File: src/rtl/edge_detector_multi.sv
`default_nettype none
// ============================================================================
// Module   : edge_detector_multi
// Purpose  : Multi-channel synchronising, debouncing edge detector for
//            asynchronous inputs such as strobes, buttons and status pins.
//            Each channel has a synchroniser chain and a stability filter.
//            It produces rising/falling pulses of the filtered level, and a
//            mode-selected event that drives a sticky flag and a saturating
//            counter. irq is the OR of all sticky flags.
// Ports    : clk     - clock
//            rst_n   - asynchronous active-low reset
//            in      - raw asynchronous inputs, bit i = channel i
//            mode    - per-channel event select [2i+1:2i]
//                      (00 none, 01 rise, 10 fall, 11 both)
//            clear   - synchronous clear of channel sticky flag and counter
//            level   - filtered level per channel
//            out_re  - one-cycle rising pulse of the filtered level
//            out_fe  - one-cycle falling pulse of the filtered level
//            flag    - sticky flag, a selected event occurred since clear
//            count   - saturating event count, CNT_W bits per channel
//            irq     - OR of all flag bits
// Revision : 1.0 - initial release
// ============================================================================
module edge_detector_multi #(
  parameter int CHANNELS      = 4,
  parameter int SYNC_STAGES   = 2,
  parameter int FILTER_CYCLES = 4,
  parameter int CNT_W         = 8
) (
  input  logic                      clk,
  input  logic                      rst_n,
  input  logic [CHANNELS-1:0]       in,
  input  logic [2*CHANNELS-1:0]     mode,
  input  logic [CHANNELS-1:0]       clear,
  output logic [CHANNELS-1:0]       level,
  output logic [CHANNELS-1:0]       out_re,
  output logic [CHANNELS-1:0]       out_fe,
  output logic [CHANNELS-1:0]       flag,
  output logic [CNT_W*CHANNELS-1:0] count,
  output logic                      irq
);

  // One extra bit keeps the counter well-formed when FILTER_CYCLES is 1.
  localparam int             FC_W       = $clog2(FILTER_CYCLES) + 1;
  localparam logic [FC_W-1:0] C_FC_LAST = FC_W'(FILTER_CYCLES - 1);
  localparam logic [CNT_W-1:0] C_CNT_MAX = {CNT_W{1'b1}};

  logic [CHANNELS-1:0] r_filt;
  logic [CHANNELS-1:0] r_filt_d;
  logic [CHANNELS-1:0] r_flag;
  logic [CHANNELS-1:0] w_ev;

  generate
    for (genvar i = 0; i < CHANNELS; i++) begin : g_ch
      logic [SYNC_STAGES-1:0] r_sync;
      logic [FC_W-1:0]        r_fc;
      logic [CNT_W-1:0]       r_cnt;
      logic                   w_s;

      assign w_s = r_sync[SYNC_STAGES-1];

      // Plain shift chain, no logic between stages.
      always_ff @(posedge clk or negedge rst_n) begin
        if (!rst_n) begin
          r_sync <= '0;
        end else begin
          r_sync <= {r_sync[SYNC_STAGES-2:0], in[i]};
        end
      end

      // The filtered level only follows the synchronised input after it
      // has disagreed for FILTER_CYCLES consecutive cycles. Any agreement
      // in between restarts the count, so short glitches are dropped.
      always_ff @(posedge clk or negedge rst_n) begin
        if (!rst_n) begin
          r_fc       <= '0;
          r_filt[i]  <= 1'b0;
        end else if (w_s == r_filt[i]) begin
          r_fc       <= '0;
        end else if (r_fc == C_FC_LAST) begin
          r_filt[i]  <= w_s;
          r_fc       <= '0;
        end else begin
          r_fc       <= r_fc + 1'b1;
        end
      end

      always_ff @(posedge clk or negedge rst_n) begin
        if (!rst_n) begin
          r_filt_d[i] <= 1'b0;
        end else begin
          r_filt_d[i] <= r_filt[i];
        end
      end

      assign out_re[i] = r_filt[i] & ~r_filt_d[i];
      assign out_fe[i] = ~r_filt[i] & r_filt_d[i];
      assign w_ev[i]   = (mode[2*i] & out_re[i]) | (mode[2*i+1] & out_fe[i]);

      // An event coinciding with clear wins, so no event is ever lost.
      always_ff @(posedge clk or negedge rst_n) begin
        if (!rst_n) begin
          r_flag[i] <= 1'b0;
        end else if (w_ev[i]) begin
          r_flag[i] <= 1'b1;
        end else if (clear[i]) begin
          r_flag[i] <= 1'b0;
        end
      end

      // Clear restarts the count; a coincident event is counted as the first.
      always_ff @(posedge clk or negedge rst_n) begin
        if (!rst_n) begin
          r_cnt <= '0;
        end else if (clear[i]) begin
          r_cnt <= w_ev[i] ? CNT_W'(1) : '0;
        end else if (w_ev[i] && (r_cnt != C_CNT_MAX)) begin
          r_cnt <= r_cnt + 1'b1;
        end
      end

      assign count[CNT_W*i +: CNT_W] = r_cnt;
    end
  endgenerate

  assign level = r_filt;
  assign flag  = r_flag;
  assign irq   = |r_flag;

endmodule
`default_nettype wire

File: config.mk
export PLATFORM = ihp-sg13g2
export DESIGN_NAME = edge_detector_multi
export DESIGN_NICKNAME = d
export VERILOG_FILES = /design/src/rtl/edge_detector_multi.sv
export SDC_FILE = /design/constraint.sdc
export NUM_CORES = 1
export LEC_CHECK = 0
export BUFFER_PORTS_ARGS = -buffer_cell sg13g2_buf_2
export CORE_AREA = 20 20 135 138
export DETAILED_ROUTE_END_ITERATION = 8
export DIE_AREA = 0 0 155 158
export GPL_TIMING_DRIVEN = 0
export PLACE_DENSITY = 0.68
export SLEW_MARGIN = 20
export SYNTH_ARGS = -nofsm -noshare
export SYNTH_HDL_FRONTEND = slang
export SYNTH_SLANG_ARGS = --single-unit
File: constraint.sdc
create_clock -name clk -period 1.15 [get_ports clk]
set_input_delay 0.115 -clock clk [delete_from_list [all_inputs] [get_ports clk]]
set_output_delay 0.115 -clock clk [all_outputs]
set_load 0.02 [all_outputs]
Word-level counts from Yosys, hierarchy flattened
Index checks and enable logic that the tools add are counted.
{ "op_classes": {"n_reduce_logical": 17, "magnitude_cmp": 0, "n_mul": 0, "n_eq_ne": 12, "shifts": 0, "n_div": 0, "addsub": 8, "muxes": 28, "bitwise_logic": 32} }
{ "ops": {"columns": ["cell", "count"], "rows": [
  ["$mux 8", 8],
  ["$add 8x1->8 const B", 4],
  ["$ne 8x8->1 const B", 4],
  ["$mux 3", 8],
  ["$and 1x1->1", 16],
  ["$reduce_bool 2->1", 8],
  ["$add 3x1->3 const B", 4],
  ["$eq 3x2->1 const B", 4],
  ["$mux 1", 12],
  ["$not 1->1", 12],
  ["$reduce_and 2->1", 4],
  ["$eq 1x1->1", 4],
  ["$logic_and 1x1->1", 4],
  ["$or 1x1->1", 4],
  ["$reduce_or 4->1", 1]
]} }
{ "totals": {"latchBits": 0, "in_bits": 18, "reg_bits": 64, "ram_bits": 0, "romBits": 0, "memories": 0} }

Depth between registers and ports, before layout
Gate-level depths: netlist of run 1.
{ "depth": {"word_depth": 7, "mapped_depth": 4} }

Worst setup path before layout of run 1
No wires, ideal clock.
{ "synth_path": {"kind": "register to register", "from": "register r_filt[3] (netlist: level[3])", "to": "register g_ch[3].r_cnt[4]", "stages_incl_launch_ff": 5, "arrival_ns": 0.848, "setup_ns": 0.123, "path_slack_ns": 0.179, "n_path_buf": 0, "cell_sequence": "dfrbpq_1 nand3b_1 a221oi_1 xnor2_1 nor2_1"} }
{ "synth_via": {"elab_chain_len": 6, "word_cells_on_any_way": 8, "classes_between": "6 x bitwise; 2 x reduce/logical"} }
{ "synth_lines": {"columns": ["element", "line_no", "source"], "rows": [
  ["start: declaration", "48", "logic [CHANNELS-1:0] r_filt;"],
  ["start signal: indexed assignment", "81", "r_filt[i] <= w_s;"],
  ["$not 1->1", "97", "assign out_fe[i] = ~r_filt[i] & r_filt_d[i];"],
  ["$and 1x1->1", "97", null],
  ["$and 1x1->1", "98", "assign w_ev[i] = (mode[2*i] & out_re[i]) | (mode[2*i+1] & out_fe[i]);"],
  ["$or 1x1->1 (*)", "98", null],
  ["$logic_and 1x1->1 (*)", "117", "end else if (w_ev[i] && (r_cnt != C_CNT_MAX)) begin"],
  ["$reduce_bool 2->1 (no source line) (*)", null, null],
  ["end signal: assignment", "116", "r_cnt <= w_ev[i] ? CNT_W'(1) : '0;"],
  ["end signal: assignment", "118", "r_cnt <= r_cnt + 1'b1;"],
  ["end: declaration", "57", "logic [CNT_W-1:0] r_cnt;"]
]} }
Every way passes the cells marked *; elsewhere a longest branch is shown, timed or not.
A chain may end at the register's enable or synchronous reset.

Worst setup path in the final report of run 1
{ "layout_path": {"from": "register r_filt[1] (netlist: level[1])", "to": "register g_ch[1].r_cnt[4]"} }
{ "layout_via": {"elab_chain_len": 6, "word_cells_on_any_way": 8, "classes_between": "6 x bitwise; 2 x reduce/logical"} }
{ "layout_lines": {"columns": ["element", "line_no"], "rows": [
  ["$not 1->1", "97"],
  ["$and 1x1->1", "97"],
  ["$and 1x1->1", "98"],
  ["$or 1x1->1 (*)", "98"],
  ["$logic_and 1x1->1 (*)", "117"],
  ["$reduce_bool 2->1 (no source line) (*)", null],
  ["end signal: assignment", "116"],
  ["end signal: assignment", "118"],
  ["end: declaration", "57"]
]} }
Marked as above.

==> results_dict.tcl, run 1 <==
set metrics [dict create \
    overflow 0 \
    area.growth.synth_to_final_pct 22.47 \
    cts_sinks 64 \
    drtPass1Iterations 4 \
    crit_arrival_ps 1280 \
    rsz0062_at_grt "no" \
    drv_fanout 1 \
    path_max_fanout 8 \
    end_kind "register" \
    violations "max-fanout violations" \
    cts_resized 0 \
    row_count 30 \
    gp_routability_congestion 0.5423 \
    tns_ps 0 \
    cp.required_ps 1360 \
    nNetsFinal 381 \
    cpPeakStageDelay_ps 280 \
    cpLargestDelayFamily "simple AND/OR/NAND/NOR gates" \
    cts_made_buffers 17 \
    drtAntennaViolNets 0 \
    cts_tree "built" \
    syn-num-nets 279 \
    syn_area_per_cell_sq_um 19.80 \
    core_area_sq_mm 0.01301 \
    wl_per_cell_um 24.54 \
    io_buffer_count 62 \
    crit_type "reg2reg" \
    finalCriticalPeriod_ps 1071 \
    grt_pass1_vias 2282 \
    clock-root-buffer "buf_4" \
    antenna_found_initial 0 \
    dieArea_sq_mm 0.02449 \
    critPathBufInv 0 \
    post-route-util_pct 48.65 \
    track_usage_pct 5.212 \
    ys_seq_area_share_pct 60.67 \
    start_util_pct 39.72 \
    final_common_cell "dfrbpq_1" \
    setup_viol 0 \
    vias 2227 \
    drt-total-wl_mm 8.860 \
    post-place-ws_ps 88.75 \
    grt_max_degree 17 \
    status "finished, violations left" \
    hpwl_mm 6.816 \
    worstPathCellList "nand3b_1 -> a221oi_1 -> xnor2_1 -> nor2_1" \
    htree_num_levels 4 \
    synth_area_sq_mm 0.005167 \
    worst_slack_ps 79.08 \
    worst_pin_slew_ps 232.4 \
    die-height_um 158 \
    syn_inst 261 \
    layout_common_cells "dfrbpq_1 (64), buf_2 (62), nor2_1 (24), a21oi_1 (24), nor3_1 (20)" \
    worstSetupStartpointType "register" \
    power.density_mw_per_mm2 1055 \
    grt_pass1_wl_mm 14.15 \
    die_w_um 155 \
    drv_cap 0 \
    r2r_slack_ps 80 \
    min_path_type "in2reg" \
    ys_warn_count 1 \
    clock_skew_ps 8.769 \
    crit_path_top_delay_cell "a221oi_1" \
    p_leak_uw 0.4541 \
    drtIter0Drc 90 \
    n_fill_cell 744 \
    multiInputGateArea_sq_mm 0.001960 \
    clk_latency_ps 330 \
    pin_count 67 \
    slew_viol_final 0 \
    drive_gt1_share_pct 23.82 \
    drcViolationCount 0 \
    slew-limit-headroom_pct 90.73 \
    via_per_inst 6.169 \
    seq_area_sq_mm 0.003135 \
    fmax_mhz 933.8 \
    peakVddDrop_v 0.009889 \
    path_clk_slew_ps 30 \
    period_share_pct 93.12 \
    ys_ff_latch 64 \
    synth_cell_types 22 \
    cts_max_path_buffers 2 \
    num_antenna_cells 0 \
    hold_viol_final 0 \
    num_tap_cells 0 \
]
[logic make-up after synthesis]
kind of cell              synth area share, %
AOI/OAI and AO/OA                       6.461
xor gates and xnor gates                3.371
buffers and inverters                   1.404
DFF                                     60.67
and+or+nand+nor                         25.28
muxes                                   2.809
[Yosys cell counts, drive strengths merged]
master	n	area share [%]
and3	12	2.9
nor3	20	3.5
nand2	16	2.2
or4	1	0.28
nor2b	12	2.1
nand2b	4	0.70
a221oi	4	1.1
and4	8	2.2
or2	4	0.70
a21oi	28	5.3
nand3b	8	2.0
nand4	8	1.7
xnor2	12	3.4
and2	12	2.1
buf	4	0.98
nor2	24	3.4
inv	4	0.42
dfrbpq	64	61
mux2	8	2.8
nand3	8	1.4
[layout make-up]
class	instances	area share [%]
sequential	64	49.54
multi-input combinational	189	30.96
timing repair buffer	83	12.16
clock buffer	17	6.193
buffer	4	0.8028
inverter	4	0.3440
[registers in the layout, summed over array words and instances, names as in the netlist]
| signal | cells |
|---|---|
| g_ch.r_fc | 12 |
| r_filt_d | 4 |
| g_ch.r_cnt | 32 |
| flag | 4 |
| g_ch.r_sync | 8 |
| level | 4 |
[final timing paths]
path | startpoint | end | cells past startpoint
max | level[1] | g_ch[1].r_cnt[4] | 4
min | clear[1] | g_ch[1].r_cnt[0] | 3
min reg2reg | g_ch[3].r_sync[0] | g_ch[3].r_sync[1] | 0
max reg2reg | level[1] | g_ch[1].r_cnt[4] | 4
max in group asynchronous | rst_n | g_ch[2].r_sync[1] | 4
min in group asynchronous | rst_n | level[1] | 2
[routing by layer]
metal | wire length, um | GRT usage, % | share of wire (%)
Metal2 | 4589 | 12.38 | 52
Metal3 | 4191 | 8.900 | 47
Metal4 | 79 | 0 | 0.89
Metal5 | 0 | 0 | 0
[timing repair]
item / CTS / global route
endpoints found under the hold margin: 6 / 0
hold buffers: 6 / 0
setup buffers: 0 / 1
endpoints found under the setup margin: 0 / 1
[power breakdown]
part           internal, uW  switching, uW
Combinational           575            633
Sequential             3590            267
Clock                  1040            573
[through the flow]
stage	instance area [sq um]	hold WS, ps	cells	total power (uW)
2_1_floorplan	5167	147.2	261	4598
3_3_place_gp	5730	184.8	323	5062
3_5_place_dp	5831	185.3	337	5102
4_1_cts	6321	27.42	360	6762
5_1_grt	6329	7.538	361	6985
6_report	6329	40.14	361	6678
[tightest hold or removal path, delay by kind of cell]
kind	cells	cell delay [ps]
multiplexers	1	90
AND/OR/NAND/NOR	1	40
buffers and inverters	1	70
Power figures use the tool's default switching activity.
==> run 2, diff against run 1 <==
--- a/config.mk
+++ b/config.mk
@@ -8,7 +8,8 @@
 export BUFFER_PORTS_ARGS = -buffer_cell sg13g2_buf_2
-export CORE_AREA = 20 20 135 138
+export CORE_AREA = 20 20 118 159
 export DETAILED_ROUTE_END_ITERATION = 8
-export DIE_AREA = 0 0 155 158
+export DIE_AREA = 0 0 138 179
 export GPL_TIMING_DRIVEN = 0
 export PLACE_DENSITY = 0.68
+export SKIP_CTS_REPAIR_TIMING = 1
 export SLEW_MARGIN = 20
==> constraint.sdc (replaced) <==
create_clock -name clk -period 1.15 [get_ports clk]
set_input_delay 0.1725 -clock clk [delete_from_list [all_inputs] [get_ports clk]]
set_output_delay 0.1725 -clock clk [all_outputs]
set_load 0.02 [all_outputs]
==> results_dict.tcl, run 2 (synthesis results as in run 1) <==
set metrics [dict create \
    violations "max-fanout violations" \
    track_usage_pct 5.158 \
    drive_gt1_share_pct 23.82 \
    hold_viol_final 0 \
    crit_arrival_ps 1250 \
    pin_count 67 \
    cpLargestDelayFamily "compound AO/OA/AOI/OAI gates" \
    start_util_pct 38.97 \
    slew-limit-headroom_pct 90.07 \
    drv_cap 0 \
    whs_ps 104.8 \
    cts_made_buffers 17 \
    clk_latency_ps 330 \
    wl_per_cell_um 24.92 \
    wl_metal2_mm 5.071 \
    grt_max_degree 17 \
    setup_viol 0 \
    antenna_found_initial 0 \
    worstPathCellList "nand3b_1 -> a221oi_1 -> xnor2_1 -> nor2_1" \
    cp.required_ps 1350 \
    reg_top3 "g_ch.r_cnt (32), g_ch.r_fc (12), g_ch.r_sync (8)" \
    cpPeakStageDelay_ps 270 \
    power.density_mw_per_mm2 1053 \
    cts_tree "built" \
    path_clk_slew_ps 30 \
    overflow 0 \
    peakVddDrop_v 0.008430 \
    row_count 36 \
    cts_max_path_buffers 2 \
    post-route-util_pct 47.80 \
    drcViolationCount 0 \
    metal4_length_um 93 \
    dieArea_sq_mm 0.02470 \
    route.metal3.wl_mm 3.830 \
    num_tap_cells 0 \
    gp_routability_congestion 0.5633 \
    total_power_uw 6676 \
    tns_ps 0 \
    grt_pass1_wl_mm 14.06 \
    clock_skew_ps 4.799 \
    worstSetupStartpointType "register" \
    path_max_fanout 8 \
    period_share_pct 90.94 \
    crit_type "reg2reg" \
    die-height_um 179 \
    rsz0062_at_grt "no" \
    min_path_type "in2reg" \
    vias 2172 \
    drv_fanout 1 \
    num_antenna_cells 0 \
    hpwl_mm 6.915 \
    final_cell_area_sq_mm 0.006338 \
    drtPass1Iterations 4 \
    layout_common_cells "dfrbpq_1 (64), buf_2 (62), nor2_1 (24), a21oi_1 (24), nor3_1 (20)" \
    drtIter0Drc 97 \
    status "finished, violations left" \
    cts_sinks 64 \
    critPathBufInv 0 \
    place_area_sq_mm 0.005831 \
    crit_path_top_delay_cell "a221oi_1" \
    via_per_inst 6.017 \
    final_common_cell "dfrbpq_1" \
    dr.max_layer_used "Metal4" \
    p_leak_uw 0.4690 \
    drtAntennaViolNets 0 \
    slew_viol_final 0 \
    htree_num_levels 4 \
    worst_pin_slew_ps 249.0 \
    drt-total-wl_mm 8.995 \
    top_register "g_ch.r_cnt" \
    core_area_sq_mm 0.01326 \
    largest_reg_flops 32 \
    area.growth.synth_to_final_pct 22.65 \
    clock-root-buffer "buf_4" \
    grt_pass1_vias 2201 \
    nNetsFinal 381 \
    io_buffer_count 62 \
    fmax_mhz 956.2 \
    finalCriticalPeriod_ps 1046 \
    end_kind "register" \
    die_w_um 138 \
]
==> run 2: changes by cell type in the layout (fill, tap and decap cells not counted), sizes merged <==
cell,delta
dlygate4sd3,+1
buf,-1
==> run 2: metal layers <==
metal / track usage [%] / vias up
Metal5: 0 / -
Metal4: 0 / 0
Metal3: 7.798 / 17
Metal2: 13.64 / 970
Metal1: - / 1185
==> run 2: worst paths after layout <==
kind,from,cells after the start,slack (ps),endpoint
setup / recovery,level[3],4,100,g_ch[3].r_cnt[4]
hold / removal,clear[1],3,100,g_ch[1].r_cnt[0]
setup reg to reg,level[3],4,100,g_ch[3].r_cnt[4]
hold reg to reg,g_ch[3].r_sync[0],0,190,g_ch[3].r_sync[1]
max in group asynchronous,rst_n,5,220,g_ch[2].r_fc[1]
min in group asynchronous,rst_n,3,350,g_ch[0].r_cnt[3]
==> run 2: report_power, final <==
| group | internal, uW | switching [uW] | total, uW |
|---|---|---|---|
| Combinational | 577 | 633 | 1210 |
| Sequential | 3590 | 263 | 3850 |
| Clock | 1040 | 573 | 1620 |
==> run 2: area by class of cell <==
| class | count | area, sq um |
|---|---|---|
| sequential | 64 | 3135 |
| timing repair buffer | 83 | 778.4 |
| inverter | 4 | 21.77 |
| multi-input combinational | 189 | 1960 |
| clock buffer | 17 | 391.9 |
| fill | 766 | 6922 |
| buffer | 4 | 50.80 |
==> run 2: stage by stage <==
stage	setup WS, ps	cells
finish	104.2	361
global route	17.04	361
CTS	90.68	354
detailed placement	-166.4	337
global placement	-78.83	323
floorplan	178.8	261
==> run 2: tightest hold or removal path: stages <==
cell and delay [ps]:
buf_4 70, nor2b_1 40, mux2_1 90
==> run 3, diff against run 2 <==
==> constraint.sdc (replaced) <==
create_clock -name clk -period 1.15 [get_ports clk]
set_input_delay 0.23 -clock clk [delete_from_list [all_inputs] [get_ports clk]]
set_output_delay 0.23 -clock clk [all_outputs]
set_load 0.02 [all_outputs]
==> results_dict.tcl, run 3 (synthesis results as in run 1) <==
set metrics [dict create \
    status "finished, violations left" \
    violations "max-fanout violations" \
    final_common_cell "dfrbpq_1" \
    peakVddDrop_v 0.008430 \
    p_leak_uw 0.4702 \
    drcViolationCount 0 \
    r2r_cells 4 \
    worst_pin_slew_ps 248.5 \
    end_kind "output pin" \
    hpwl_mm 6.915 \
    r2r_slack_ps 110 \
    p_seq_share_pct 57.7 \
    vias 2159 \
    clk_latency_ps 330 \
    setup_viol 0 \
    reg_top3 "g_ch.r_cnt (32), g_ch.r_fc (12), g_ch.r_sync (8)" \
    htree_num_levels 4 \
    die-height_um 179 \
    overflow 0 \
    tns_ps 0 \
    area.growth.synth_to_final_pct 22.05 \
    cts_tree "built" \
    drt-total-wl_mm 8.983 \
    slew_viol_final 0 \
    drtIter0Drc 113 \
    cts_made_buffers 17 \
    period_share_pct 92.44 \
    drv_cap 0 \
    internal_power_uw 5207 \
    row_count 36 \
    combPwrFrac_pct 18.1 \
    min_path_type "in2reg" \
    num_tap_cells 0 \
    via_per_inst 6.014 \
    io_buffer_count 62 \
    num_antenna_cells 0 \
    cts_max_path_buffers 2 \
    core_area_sq_mm 0.01326 \
    clock_skew_ps 4.804 \
    pin_count 67 \
    p_switching_uw 1468 \
    antenna_found_initial 0 \
    grt_max_degree 17 \
    crit_arrival_ps 830 \
    hold_path_depth 2 \
    wl_per_cell_um 25.02 \
    worstPathCellList "or4_1 -> buf_2" \
    p_clk_share_pct 24.2 \
    holdPathEnd "g_ch[0].r_cnt[1]" \
    clock-root-buffer "buf_4" \
    crit_path_top_delay_cell "or4_1" \
    final_cell_area_sq_mm 0.006307 \
    drv_fanout 1 \
    path_max_fanout 3 \
    gp_routability_congestion 0.5633 \
    nNetsFinal 379 \
    path_clk_slew_ps 30 \
    power.density_mw_per_mm2 1058 \
    top_register "g_ch.r_cnt" \
    grt_pass1_vias 2201 \
    dieArea_sq_mm 0.02470 \
    swShare_pct 21.99 \
    fmax_mhz 940.7 \
    drtAntennaViolNets 0 \
    place_area_sq_mm 0.005831 \
    crit_type "reg2out" \
    cts_sinks 64 \
    hold_viol_final 0 \
    cp.required_ps 920 \
    track_usage_pct 5.158 \
    cpPeakStageDelay_ps 210 \
    total_power_uw 6676 \
    drive_gt1_share_pct 24.23 \
    hold_start "clear[0]" \
    drtPass1Iterations 4 \
    r2r-start "level[3]" \
    start_util_pct 38.97 \
    layout_common_cells "dfrbpq_1 (63), buf_2 (62), nor2_1 (24), a21oi_1 (24), nor3_1 (20)" \
    slew-limit-headroom_pct 90.09 \
    rsz0062_at_grt "no" \
    finalCriticalPeriod_ps 1063 \
    worstSetupStartpointType "register" \
    die_w_um 138 \
    largest_reg_flops 32 \
    r2r-end "g_ch[3].r_cnt[4]" \
    grt_pass1_wl_mm 14.06 \
]
## run 3: cell types whose count changed in the layout (fill, tap and decap cells not counted)
cell           previous run  this run
dfrbpq_2                  0         1
dfrbpq_1                 64        63
dlygate4sd3_1             7         5
## run 3: metrics by stage
step	utilization (%)	hold WS (ps)	std cells	setup slack (ps)
3_3_place_gp	43.21	185.3	323	-136.3
5_1_grt	47.56	13.70	359	1.065
6_report	47.56	40.03	359	86.98
2_1_floorplan	-	183.6	261	178.8
3_5_place_dp	43.98	184.2	337	-223.9
4_1_cts	46.93	-30.51	354	53.47
## run 3: layer usage
layer	global-route usage (%)	wire length (um)
Metal2	13.64	5069
Metal3	7.798	3820
Metal4	0	93
Metal5	0	0
## run 3: worst max-delay path: cells and delay by family (launching register included)
kind,cells,cell delay [ps]
buf+inv,1,100
flops,1,200
simple gates,1,210
## run 3: power groups by stage
stage | Combinational (uW) | Sequential (uW) | Clock, uW
finish | 1210 | 3850 | 1620
global route | 1310 | 3910 | 1750
CTS | 1220 | 3860 | 1670
detailed placement | 1220 | 3890 | 0
global placement | 1180 | 3870 | 0
floorplan | 659 | 3940 | 0
## run 3: worst max path at each step
stage	from	to	slack [ps]
global route	level[2]	out_re[2]	1
finish	flag[2]	irq	90
global placement	rst_n	g_ch[2].r_sync[0]	-140
CTS	level[1]	out_re[1]	50
detailed placement	rst_n	g_ch[2].r_sync[0]	-220
floorplan	level[3]	g_ch[3].r_cnt[4]	180
## run 3: layout make-up
class	count	area (sq um)
Buffer	4	50.80
Sequential cell	64	3137
Clock buffer	17	391.9
Fill cell	768	6953
Timing Repair Buffer	81	745.7
Inverter	4	21.77
Multi-Input combinational cell	189	1960
